## src/rtl/alu_board_sequencer.sv

```systemverilog
// rtl/alu_board_sequencer.sv - key sync/debounce and operand-entry sequencer for the ALU
// Captures A, B and opcode from switches on debounced ENTER presses, registers ALU result.
module alu_board_sequencer #(
  parameter int DEBOUNCE_CYCLES = 16
) (
  input  logic        CLK,
  input  logic        nRST,
  input  logic [3:0]  key_n,
  input  logic [17:0] sw,
  output logic [31:0] port_a,
  output logic [31:0] port_b,
  output logic [3:0]  aluop,
  input  logic [31:0] port_o,
  input  logic        flag_negative,
  input  logic        flag_overflow,
  input  logic        flag_zero,
  output logic [31:0] result,
  output logic [2:0]  res_flags,
  output logic        result_valid,
  output logic [3:0]  stage
);

  localparam int CW = $clog2(DEBOUNCE_CYCLES) + 1;
  localparam logic [CW-1:0] CNT_MAX = CW'(DEBOUNCE_CYCLES - 1);

  typedef enum logic [2:0] {S_GET_A, S_GET_B, S_GET_OP, S_EXEC, S_DONE} state_t;

  logic [1:0]    sync1, sync2, stable, stable_d, press;
  logic [CW-1:0] cnt [2];
  logic          enter_ev, clear_ev;
  logic [31:0]   operand;
  state_t        state, state_nx;

  logic unused_inputs;
  assign unused_inputs = ^{key_n[3:2], sw[17]};

  // Only ENTER (bit 0) and CLEAR (bit 1) are filtered; levels idle high.
  always_ff @(posedge CLK or negedge nRST) begin
    if (!nRST) begin
      sync1    <= 2'b11;
      sync2    <= 2'b11;
      stable   <= 2'b11;
      stable_d <= 2'b11;
      press    <= 2'b00;
      cnt[0]   <= '0;
      cnt[1]   <= '0;
    end else begin
      sync1    <= key_n[1:0];
      sync2    <= sync1;
      stable_d <= stable;
      press    <= stable_d & ~stable;
      for (int k = 0; k < 2; k++) begin
        if (sync2[k] == stable[k]) begin
          cnt[k] <= '0;
        end else if (cnt[k] == CNT_MAX) begin
          stable[k] <= sync2[k];
          cnt[k]    <= '0;
        end else begin
          cnt[k] <= cnt[k] + 1'b1;
        end
      end
    end
  end

  assign enter_ev = press[0];
  assign clear_ev = press[1];
  assign operand  = {{16{sw[16]}}, sw[15:0]};

  always_ff @(posedge CLK or negedge nRST) begin
    if (!nRST) state <= S_GET_A;
    else       state <= state_nx;
  end

  always_comb begin
    state_nx = state;
    if (clear_ev) begin
      state_nx = S_GET_A;
    end else begin
      case (state)
        S_GET_A:  if (enter_ev) state_nx = S_GET_B;
        S_GET_B:  if (enter_ev) state_nx = S_GET_OP;
        S_GET_OP: if (enter_ev) state_nx = S_EXEC;
        S_EXEC:   state_nx = S_DONE;
        S_DONE:   if (enter_ev) state_nx = S_GET_A;
        default:  state_nx = S_GET_A;
      endcase
    end
  end

  // CLEAR outranks any capture, including the EXEC result load.
  always_ff @(posedge CLK or negedge nRST) begin
    if (!nRST) begin
      port_a    <= '0;
      port_b    <= '0;
      aluop     <= '0;
      result    <= '0;
      res_flags <= '0;
    end else if (clear_ev) begin
      port_a    <= '0;
      port_b    <= '0;
      aluop     <= '0;
      result    <= '0;
      res_flags <= '0;
    end else begin
      case (state)
        S_GET_A:  if (enter_ev) port_a <= operand;
        S_GET_B:  if (enter_ev) port_b <= operand;
        S_GET_OP: if (enter_ev) aluop <= sw[3:0];
        S_EXEC: begin
          result    <= port_o;
          res_flags <= {flag_negative, flag_overflow, flag_zero};
        end
        default: ;
      endcase
    end
  end

  always_comb begin
    stage        = 4'b0001;
    result_valid = 1'b0;
    case (state)
      S_GET_A:  stage = 4'b0001;
      S_GET_B:  stage = 4'b0010;
      S_GET_OP: stage = 4'b0100;
      S_EXEC:   stage = 4'b1000;
      S_DONE: begin
        stage        = 4'b1000;
        result_valid = 1'b1;
      end
      default:  stage = 4'b0001;
    endcase
  end

endmodule

```

## config.mk

```make
export PLATFORM = ihp-sg13g2
export DESIGN_NAME = alu_board_sequencer
export DESIGN_NICKNAME = d
export VERILOG_FILES = /design/src/rtl/alu_board_sequencer.sv
export SDC_FILE = /design/constraint.sdc
export NUM_CORES = 1
export LEC_CHECK = 0
export ABC_AREA = 0
export BUFFER_PORTS_ARGS = -buffer_cell sg13g2_buf_2
export CELL_PAD_IN_SITES_DETAIL_PLACEMENT = 1
export CELL_PAD_IN_SITES_GLOBAL_PLACEMENT = 2
export CORE_ASPECT_RATIO = 1.25
export CORE_UTILIZATION = 34
export CTS_BUF_LIST = sg13g2_buf_4
export CTS_CLUSTER_SIZE = 6
export DETAILED_ROUTE_END_ITERATION = 8
export PLACE_DENSITY_LB_ADDON = 0.1
export SYNTH_ARGS = -nofsm -noshare
export SYNTH_HDL_FRONTEND = slang
export SYNTH_SLANG_ARGS = --single-unit
```

## constraint.sdc

```tcl
create_clock -name CLK -period 1.2 [get_ports CLK]
set_input_delay 0.24 -clock CLK [delete_from_list [all_inputs] [get_ports CLK]]
set_output_delay 0.24 -clock CLK [all_outputs]
set_load 0.01 [all_outputs]
```

; Word level (Yosys, flattened, before mapping)
; Cells that the tools add are included.
[totals]
ff_bits = 126
ramBits = 0
in_bits = 59
memories = 0
latch_bits = 0
mem_bits_ro = 0
[op_classes]
div = 0
eq_ne = 12
addsub = 2
order_cmp = 0
bitwise = 4
muxes = 24
n_mul = 0
n_shift = 0
n_reduce_logical = 13
[op_table]
columns = cell, n
row1 = 2-to-1 mux 32 bit, 7
row2 = 2-to-1 mux 3 bit, 7
row3 = 2-to-1 mux 5 bit, 4
row4 = case mux 3 bit (5 select lines), 1
row5 = 2-to-1 mux 4 bit, 3
row6 = inequality test 3 bit (second input constant), 4
row7 = case mux 4 bit (3 select lines), 1
row8 = adder 5 x 1 -> 5 bit (second input constant), 2
row9 = equality test 5 x 4 -> 1 bit (second input constant), 2
row10 = AND reduction 2 bit, 5
row11 = nonzero test 2 bit, 5
row12 = equality test 3 x 2 -> 1 bit (second input constant), 2
row13 = AND reduction 4 bit, 1
row14 = equality test 3 x 1 -> 1 bit (second input constant), 1
row15 = equality test 3 bit (second input constant), 1
row16 = zero test 3 bit, 1
row17 = AND 2 bit, 1
row18 = equality test 1 bit, 2
row19 = inverter 1 bit, 2
row20 = inverter 2 bit, 1
row21 = OR reduction 2 bit, 1
row22 = 2-to-1 mux 1 bit, 1

; Depth between registers and ports, before layout
; Gate-level depths: netlist of the first run.
[logic_depth]
depth_word = 3
depth_mapped = 6
depth_no_buf = 3

; Worst setup path before layout of the first run
; OpenSTA, ideal clock, no wires.
[synth_path]
path_type = reg-to-output
startpoint = register state[0]
endpoint = output port stage[0]
required_time_ps = 960
stages_incl_launch_ff = 5
arrival_time_ps = 677
setup_slack_ps = 283
path_cell_list = dfrbpq_1 -> or2_1 -> buf_2 -> buf_2 -> xnor2_1
[synth_via]
elab_chain_cells = 3
word_cells_on_any_way = 6
cone_classes = 4 x eq/ne / 1 x mux / 1 x reduce/logical
[synth_rtl]
columns = item, line
row1 = start: declaration, 32  ; state_t state, state_nx;
row2 = start signal: assignment, 71  ; else state <= state_nx;
row3 = equality test 3 x 2 -> 1 bit or equality test 3 bit (tied branches), 121  ; case (state)
row4 = OR reduction 2 bit (no source line), -
row5 = case mux 4 bit (3 select lines) *, 121
row6 = end: declaration, 20  ; output logic [3:0] stage
; Every way passes the cells marked *; elsewhere a longest branch is shown, timed or not.

; Worst setup path after layout of the first run
; Same ends and word-level chain as after synthesis.

==> results.toml, run 1 <==
[timing]
fmax_ghz = 0.867
worst_slack_ns = 0.0470
final-setup-viol-count = 0
max_slew.worst_pin.slew_ns = 0.258
clock_skew_ns = 0.00740
rsz0062_at_grt = "true"
hold_viol = 0
period_needed_ns = 1.15
period_share_pct = 96.1
hold_slack_ns = 0.0555
drv_fanout = 1
maxSlewViolCount = 0
relSlewSlack_pct = 89.7

[die]
die_w_um = 174
pin_count = 167
rows = 45
die-area_mm2 = 0.0363
taps = 0
die_y_um = 209
start_util_pct = 34.8
core-area_mm2 = 0.0236

[placement]
post-place-ws_ns = 0.0808
dp_hpwl_mm = 15.3
portBuffers = 163
place_congestion = 0.642

[synth]
yosys.area.top_type = "dfrbpq_1"
avgSynthCellArea_um2 = 18.9
ys.warnings.count = 1
synth_cells = 434
syn-num-nets = 493
synth.cell_area_mm2 = 0.00821
yosysUniqueCellTypes = 27
ys_top_cells_by_area = "dfrbpq_1, nor3_2, a21o_1"
ys_seq_area_share_pct = 57.3
ys_ff_latch = 96
synth_top_area_share_pct = 57.3

[routing]
drc_errors = 0
wl_metal4_um = 23
final_antenna_net_count = 0
vias = 3558
drt_iter0_drc = 90
drt-wirelength-per-cell_um = 30.1
wl_metal2_mm = 10.7
wl_metal3_mm = 8.34
totalWireLength_mm = 19.0
drt_first_pass_iters = 4
viasPerCell = 5.62

[cts]
cts_max_path_buffers = 2
cts_tree = "built"
cts_hold_buf = 0
clock-root-buffer = "buf_4"
cts_buffers = 17
cts.sinks = 96
h-tree-depth = 4
clkSlewWorstSetupHoldPaths_ns = 0.05
insertion_delay_ns = 0.30

[power]
p_switching_uw = 925
ir_drop_mv = 7.60
p_int_mw = 4.96
share_seq_of_total_power_pct = 73.1
comb_power_share_pct = 6.6
p_leak_nw = 853
swShare_pct = 15.7
clkPwrFrac_pct = 20.3
power.density_mw_per_mm2 = 588

[outcome]
failed_checks = "fanout limit"
status = "complete, but fails checks"

[grt]
overflow = 0
grt_max_degree = 17
grt_usage_pct = 7.26
grt_pass1_wl_mm = 29.3
antenna_found_initial = 0
grt_pass1_vias = 4049

[setup_path]
crit_type = "reg2out"
start_kind = "flip-flop"
path_max_fanout = 5
endpoint_kind = "output pin"
rr_worst_depth = 6
cp.required_ns = 0.96
critPathArrivalTime_ns = 0.91

[finish]
drive_gt1_share_pct = 39.3
insertedDiodeCount = 0
fillCellCount = 1647
synthToLayoutAreaGrowth_pct = 21.7
nets = 694

[hold_path]
hold_depth = 2
hold_class = "in2reg"

[run]
maxCapViolations = 0
==> critical path, cell delays in order, from the launching register on <==
cell and delay (ns):
dfrbpq_2 0.20, buf_8 0.08, or2_1 0.12, xnor2_1 0.10
buf_2 0.11
==> flip-flops by register name (all words and copies together), names as in the netlist, 3 cells and up <==
signal / count
res_flags: 3
aluop: 4
cnt: 10
port_a: 17
result: 32
port_b: 17
state: 3
==> timing repair <==
action	4_1_cts	5_1_grt
setup buffers	4	6
endpoints found under the setup margin	5	31
pin swaps	3	4
resized for setup	5	10
==> kinds of logic after synthesis <==
| group | count (synthesis) | share of synthesized area (%) |
|---|---|---|
| flip-flops | 96 | 57.3 |
| AND/OR/NAND/NOR | 113 | 14.7 |
| XOR/XNOR | 9 | 1.59 |
| AO/OA/AOI/OAI | 107 | 13.4 |
| multiplexers | 6 | 1.33 |
| buffers and inverters | 103 | 11.7 |
==> metrics by stage <==
stage	setup TNS (ns)	area [um2]	instances	total power, mW	util (%)
finish	0	10000	633	5.88	42.4
global route	-0.0832	10000	633	6.09	42.4
CTS	0	9900	627	5.94	41.9
detailed placement	0	9590	606	4.75	40.6
global placement	0	9590	606	4.74	40.6
floorplan	0	8210	434	4.48	-
==> synthesized netlist by cell type <==
master    count
dfrbpq_1     96
inv_1        40
nand3_1      37
a21oi_1      36
a21o_1       35
o21ai_1      35
buf_1        33
nor3_2       28
buf_2        13
nor2_1       13
nor2b_1      12
buf_4         9
nor3_1        8
mux2_1        6
buf_8         5
xnor2_1       5
nand2_1       4
xor2_1        4
and2_1        3
buf_16        3
nand2b_1      2
nand4_1       2
a22oi_1       1
nand3b_1      1
nor2_2        1
nor2b_2       1
or2_1         1
==> final cells by class <==
cell class / count / area (um2) / area share [%]
clock buffers: 17 / 247 / 2.47
inverters: 40 / 218 / 2.18
multi-input cells: 235 / 2570 / 25.7
flip-flops and latches: 96 / 4710 / 47.1
repair buffers: 245 / 2260 / 22.6
==> layer usage <==
metal / part of all wire [%] / global-route usage, %
Metal5: 0 / 0
Metal4: 0.12 / 0
Metal3: 44 / 11.1
Metal2: 56 / 19.0
==> placed cells by master, fill, tap and decap left out, types with 2 or more instances in the layout <==
master	n
nand2_2	2
mux2_1	6
xnor2_1	5
buf_8	7
buf_2	184
and2_1	3
nor2b_1	11
nor3_2	29
dfrbpq_2	3
buf_1	50
dfrbpq_1	93
nor3_1	7
o21ai_1	35
nor2b_2	2
buf_4	21
xor2_1	4
a21oi_1	36
nand2b_1	2
nand3_1	37
inv_1	40
nor2_1	13
a21o_1	35
nand2_1	2
nand4_1	2
==> path summary, 6_finish.rpt <==
path	startpoint	to	slack, ns
setup reg to reg	state[1]$_DFFE_PN0P_	result[17]$_DFFE_PN0P_	0.12
max in group asynchronous	nRST	port_a[0]$_DFFE_PN0P_	0.60
setup / recovery	state[0]$_DFFE_PN0P_	stage[0]	0.05
hold / removal	key_n[1]	sync1[1]$_DFF_PN1_	0.06
min in group asynchronous	nRST	result[23]$_DFFE_PN0P_	0.23
hold reg to reg	sync1[1]$_DFF_PN1_	sync2[1]$_DFF_PN1_	0.20
==> power by group through the flow <==
stage	registers [mW]	clock network, mW	logic, mW
after floorplan	4.36	0	0.119
after global placement	4.35	0	0.389
after detailed placement	4.35	0	0.396
after CTS	4.30	1.24	0.398
after global routing	4.30	1.35	0.433
final	4.30	1.19	0.391
Power figures use the tool's default switching activity.
==> run 2, diff against run 1 <==
--- a/config.mk
+++ b/config.mk
@@ -5,12 +5,12 @@
 export SDC_FILE = /design/constraint.sdc
 export NUM_CORES = 1
 export LEC_CHECK = 0
-export ABC_AREA = 0
+export ABC_AREA = 1
 export BUFFER_PORTS_ARGS = -buffer_cell sg13g2_buf_2
 export CELL_PAD_IN_SITES_DETAIL_PLACEMENT = 1
 export CELL_PAD_IN_SITES_GLOBAL_PLACEMENT = 2
 export CORE_ASPECT_RATIO = 1.25
-export CORE_UTILIZATION = 34
+export CORE_UTILIZATION = 32
 export CTS_BUF_LIST = sg13g2_buf_4
 export CTS_CLUSTER_SIZE = 6
 export DETAILED_ROUTE_END_ITERATION = 8
==> run 2 against run 1 <==
The flow still finishes with violations (fanout limit). Largest power group unchanged. Worst hold slack gained 0.0016 ns. Critical endpoint unchanged. Clock power is essentially flat. First-iteration DRC count grew 41%. Global-route usage shrank 0.88 points.
==> results.toml, run 2 <==
[die]
core-area_mm2 = 0.0226
die_w_um = 171
pin_count = 167
start_util_pct = 33.0
rows = 44
die_y_um = 206
taps = 0
die-area_mm2 = 0.0353

[grt]
grt_max_degree = 17
overflow = 0
grt_pass1_vias = 3654
grt_usage_pct = 6.39
antenna_found_initial = 0
grt_pass1_wl_mm = 25.0

[power]
share_seq_of_total_power_pct = 69.6
p_int_mw = 5.23
p_leak_nw = 817
ir_drop_mv = 7.59
comb_power_share_pct = 11.8
swShare_pct = 17.9
clkPwrFrac_pct = 18.7
power.density_mw_per_mm2 = 681
p_switching_mw = 1.14

[setup_path]
path_max_fanout = 4
crit_path_start = "state[1]$_DFFE_PN0P_"
endpoint_kind = "output pin"
start_kind = "flip-flop"
cp.required_ns = 0.96
worst-r2r-setup-slack_ns = 0.16
crit_type = "reg2out"
worstReg2RegStart = "state[2]$_DFFE_PN0P_"
cp-endpoint = "stage[0]"
critPathArrivalTime_ns = 0.93
rr_worst_depth = 8
rr_endpoint = "result[25]$_DFFE_PN0P_"

[cts]
cts_buffers = 17
clkSlewWorstSetupHoldPaths_ns = 0.05
cts_max_path_buffers = 2
h-tree-depth = 4
cts.sinks = 96
cts_tree = "built"
insertion_delay_ns = 0.30
clock-root-buffer = "buf_4"

[finish]
drive_gt1_share_pct = 32.7
mostFrequentLayoutCells = "buf_2, dfrbpq_1, inv_1"
final_common_cell = "buf_2"
nets = 707
reg.largest.list = "result x32, port_a x17, port_b x17"
insertedDiodeCount = 0
post-route-util_pct = 41.4
largest-register = "result"
synthToLayoutAreaGrowth_pct = 25.5
largest_reg_flops = 32
finalNonFillerCells = 646

[hold_path]
hold_class = "in2reg"
hold_depth = 2

[synth]
synth_commonest_cells = "dfrbpq_1, inv_1, nand2_1"
synth_top_area_share_pct = 63.1
synth.cell_area_mm2 = 0.00745
ys_seq_area_share_pct = 63.1
yosysUniqueCellTypes = 19
ys_top_cells_by_area = "dfrbpq_1, o21ai_1, nand2_1"
yosys.cell_count.top_type = "dfrbpq_1"
avgSynthCellArea_um2 = 16.7
ys.warnings.count = 1
ys_ff_latch = 96
yosys.area.top_type = "dfrbpq_1"
ys.flop_type = "dfrbpq_1"
syn-num-nets = 505
synth_cells = 446

[timing]
period_share_pct = 97.8
final-setup-viol-count = 0
period_needed_ns = 1.17
maxSlewViolCount = 0
hold_viol = 0
drv_fanout = 1
relSlewSlack_pct = 90.7
rsz0062_at_grt = "true"
clock_skew_ns = 0.00859
max_slew.worst_pin.slew_ns = 0.234
fmax_ghz = 0.852

[routing]
drt_iter0_drc = 127
final_antenna_net_count = 0
vias = 3235
drt-wirelength-per-cell_um = 25.6
totalWireLength_mm = 16.5
drt_first_pass_iters = 4
viasPerCell = 5.01
drc_errors = 0

[outcome]
failed_checks = "fanout limit"
status = "complete, but fails checks"

[placement]
dp_hpwl_mm = 13.3
portBuffers = 163
dp.cells = 618
place_congestion = 0.529

[run]
maxCapViolations = 0
[run 2: per-layer routing]
layer	GRT usage, %	wire length, um
Metal4	0	32
Metal5	0	0
Metal3	9.59	6860
Metal2	16.6	9630
[run 2: worst max-delay path: stages, from the launching register on]
cell and delay [ns]:
dfrbpq_2 0.21, buf_1 0.09, nand2_2 0.05, inv_1 0.05
nor3_1 0.11, buf_2 0.12
[run 2: logic make-up (layout without fill, tap and decap cells)]
| logic type | after synthesis | count (layout) | synth area share [%] |
|---|---|---|---|
| AND/OR/NAND/NOR | 132 | 132 | 13.9 |
| buffers and inverters | 131 | 331 | 12.1 |
| flip-flops | 96 | 96 | 63.1 |
| AO/OA/AOI/OAI | 85 | 85 | 10.5 |
| XOR/XNOR | 2 | 2 | 0.390 |
[run 2: final cells by class]
type	count	area, um2
clock buffers	17	247
fillers	1636	13200
inverters	87	484
multi-input cells	219	1860
flip-flops and latches	96	4710
repair buffers	227	2060
[run 2: what timing repair did]
action / CTS / global route
gates resized for setup: 6 / 6
setup buffers: 3 / 7
endpoints found under the hold margin: 0 / 1
pin swaps: 2 / 4
setup endpoints to repair: 4 / 14
hold buffers: 0 / 1
[run 2: power by group through the flow]
stage / registers (mW) / clock network [mW] / logic [mW]
floorplan: 4.52 / 0 / 0.261
global placement: 4.48 / 0 / 0.722
detailed placement: 4.48 / 0 / 0.737
CTS: 4.44 / 1.25 / 0.744
global route: 4.45 / 1.36 / 0.829
finish: 4.43 / 1.19 / 0.749
[run 2: metrics by stage]
step / instance area (um2) / setup slack (ns) / power [mW] / setup TNS [ns] / hold slack [ns]
after detailed placement: 8980 / 0.124 / 5.22 / 0 / 0.186
after CTS: 9260 / 0.0000709 / 6.43 / 0 / 0.0244
after floorplan: 7450 / 0.283 / 4.78 / 0 / 0.184
final: 9360 / 0.0268 / 6.37 / 0 / 0.0571
after global routing: 9360 / -0.0872 / 6.65 / -0.203 / 0.0133
after global placement: 8980 / 0.163 / 5.21 / 0 / 0.185
[run 2: worst min-delay path by stage]
stage	start	to	slack, ns
2_1_floorplan	sync1[0]$_DFF_PN1_	sync2[0]$_DFF_PN1_	0.18
3_3_place_gp	sync1[1]$_DFF_PN1_	sync2[1]$_DFF_PN1_	0.19
3_5_place_dp	sync1[0]$_DFF_PN1_	sync2[0]$_DFF_PN1_	0.19
4_1_cts	key_n[0]	sync1[0]$_DFF_PN1_	0.02
5_1_grt	key_n[1]	sync1[1]$_DFF_PN1_	0.01
6_report	key_n[1]	sync1[1]$_DFF_PN1_	0.06
==> run 3, diff against run 2 <==
--- a/config.mk
+++ b/config.mk
@@ -15,6 +15,7 @@
 export CTS_CLUSTER_SIZE = 6
 export DETAILED_ROUTE_END_ITERATION = 8
 export PLACE_DENSITY_LB_ADDON = 0.1
+export RECOVER_POWER = 100
 export SYNTH_ARGS = -nofsm -noshare
 export SYNTH_HDL_FRONTEND = slang
 export SYNTH_SLANG_ARGS = --single-unit
==> run 3 against run 2 <==
The run still ends with fanout limit unresolved. Via count increased by 0.74%. Wire length is 0.28% lower. Register-to-register slack lost 0.04 ns. Non-clock buffer count unchanged. First-iteration DRC count fell by 10%. Design area fell by 1.9%. Final cell count unchanged. Setup slack better by 0.0025 ns. Sequential cell count unchanged. Sequential share of layout area grew 0.95 points. Critical path depth did not move. Clock power hardly changed. Largest cell class unchanged.
==> results.toml, run 3 (synthesis results as in run 2) <==
[grt]
overflow = 0
antenna_found_initial = 0
grt_pass1_wl_mm = 25.0
grt_usage_pct = 6.39
grt_max_degree = 17
grt_pass1_vias = 3654

[setup_path]
crit_type = "reg2out"
path_max_fanout = 4
critPathArrivalTime_ns = 0.93
worstReg2RegStart = "state[0]$_DFFE_PN0P_"
cp.required_ns = 0.96
rr_endpoint = "port_b[7]$_DFFE_PN0P_"
start_kind = "flip-flop"
rr_worst_depth = 8
endpoint_kind = "output pin"
worst-r2r-setup-slack_ns = 0.12

[finish]
final_common_cell = "buf_1"
largest-register = "result"
synthToLayoutAreaGrowth_pct = 23.2
nets = 707
finalNonFillerCells = 646
insertedDiodeCount = 0
mostFrequentLayoutCells = "buf_1, buf_2, dfrbpq_1"
seq_area_mm2 = 0.00471
fillCellCount = 1656
multiInputGateArea_mm2 = 0.00185
largest_reg_flops = 32
drive_gt1_share_pct = 20.1
reg.largest.list = "result x32, port_a x17, port_b x17"

[routing]
drt_iter0_drc = 114
drc_errors = 0
final_antenna_net_count = 0
wl_metal4_um = 30
drt_first_pass_iters = 4
totalWireLength_mm = 16.5
wl_metal2_mm = 9.60
viasPerCell = 5.04
drt-wirelength-per-cell_um = 25.5
wl_metal3_mm = 6.85
vias = 3259

[run]
maxCapViolations = 0

[placement]
dp.cells = 618
dp_hpwl_mm = 13.3
place_congestion = 0.529
portBuffers = 163

[timing]
period_needed_ns = 1.17
hold_slack_ns = 0.0590
max_slew.worst_pin.slew_ns = 0.239
drv_fanout = 1
hold_viol = 0
period_share_pct = 97.6
fmax_ghz = 0.854
finalSetupTns_ns = 0
rsz0062_at_grt = "true"
clock_skew_ns = 0.00899
final-setup-viol-count = 0
maxSlewViolCount = 0
relSlewSlack_pct = 90.5

[die]
die_w_um = 171
pin_count = 167
core-area_mm2 = 0.0226
rows = 44
taps = 0
die_y_um = 206
start_util_pct = 33.0
die-area_mm2 = 0.0353

[cts]
h-tree-depth = 4
cts_tree = "built"
insertion_delay_ns = 0.30
cts_buffers = 17
clock-root-buffer = "buf_4"
cts.sinks = 96
cts_max_path_buffers = 2
clkSlewWorstSetupHoldPaths_ns = 0.05

[hold_path]
hold_depth = 2
hold_class = "in2reg"
whs_endpoint = "sync1[1]$_DFF_PN1_"
min_from = "key_n[1]"

[power]
p_total_mw = 6.32
power.density_mw_per_mm2 = 688
p_leak_nw = 821
ir_drop_mv = 7.57

[outcome]
status = "complete, but fails checks"
failed_checks = "fanout limit"
==> run 3: metal layers <==
layer / track usage (%) / share of wire, % / vias to the layer above
Metal3: 9.59 / 42 / 8
Metal2: 16.6 / 58 / 1436
Metal4: 0 / 0.18 / 0
Metal5: 0 / 0 / -
Metal1: - / - / 1815
==> run 3: worst max-delay path, cell delays in order (launching register included) <==
cell and delay, ns:
dfrbpq_2 0.21, buf_1 0.09, nand2_2 0.05, inv_1 0.05
nor3_1 0.11, buf_2 0.12
==> run 3: per-stage QoR <==
stage	utilization, %	cell area [um2]	setup WS, ns
global route	40.6	9180	-0.0872
finish	40.6	9180	0.0293
detailed placement	39.7	8980	0.124
CTS	41.0	9260	0.0000709
floorplan	-	7450	0.283
global placement	39.7	8980	0.163
==> run 3: how the worst max path moves through the flow <==
stage	start	slack, ns	to
after floorplan	state[0]$_DFFE_PN0P_	0.28	port_b[12]$_DFFE_PN0P_
after global placement	press[1]$_DFF_PN0_	0.16	result[14]$_DFFE_PN0P_
after detailed placement	state[0]$_DFFE_PN0P_	0.12	port_b[7]$_DFFE_PN0P_
after CTS	state[0]$_DFFE_PN0P_	0.00007	stage[0]
after global routing	state[2]$_DFFE_PN0P_	-0.09	stage[0]
final	state[1]$_DFFE_PN0P_	0.03	stage[0]
==> run 3: area by class of cell <==
class                      instances  share of cell area, %
timing repair buffer             227                   20.6
multi-input combinational        219                   20.2
sequential                        96                   51.3
inverter                          87                   5.28
clock buffer                      17                   2.69
==> run 3: what timing repair did <==
action	CTS	global route
endpoints found under the hold margin	0	1
hold buffers	0	1
pin swaps	2	4
resized for setup	6	6
endpoints found under the setup margin	4	14
setup buffers	3	7
==> run 3: power breakdown <==
part           internal, mW  switching, mW
Combinational         0.317          0.380
Sequential             4.34         0.0867
Clock                 0.517          0.673
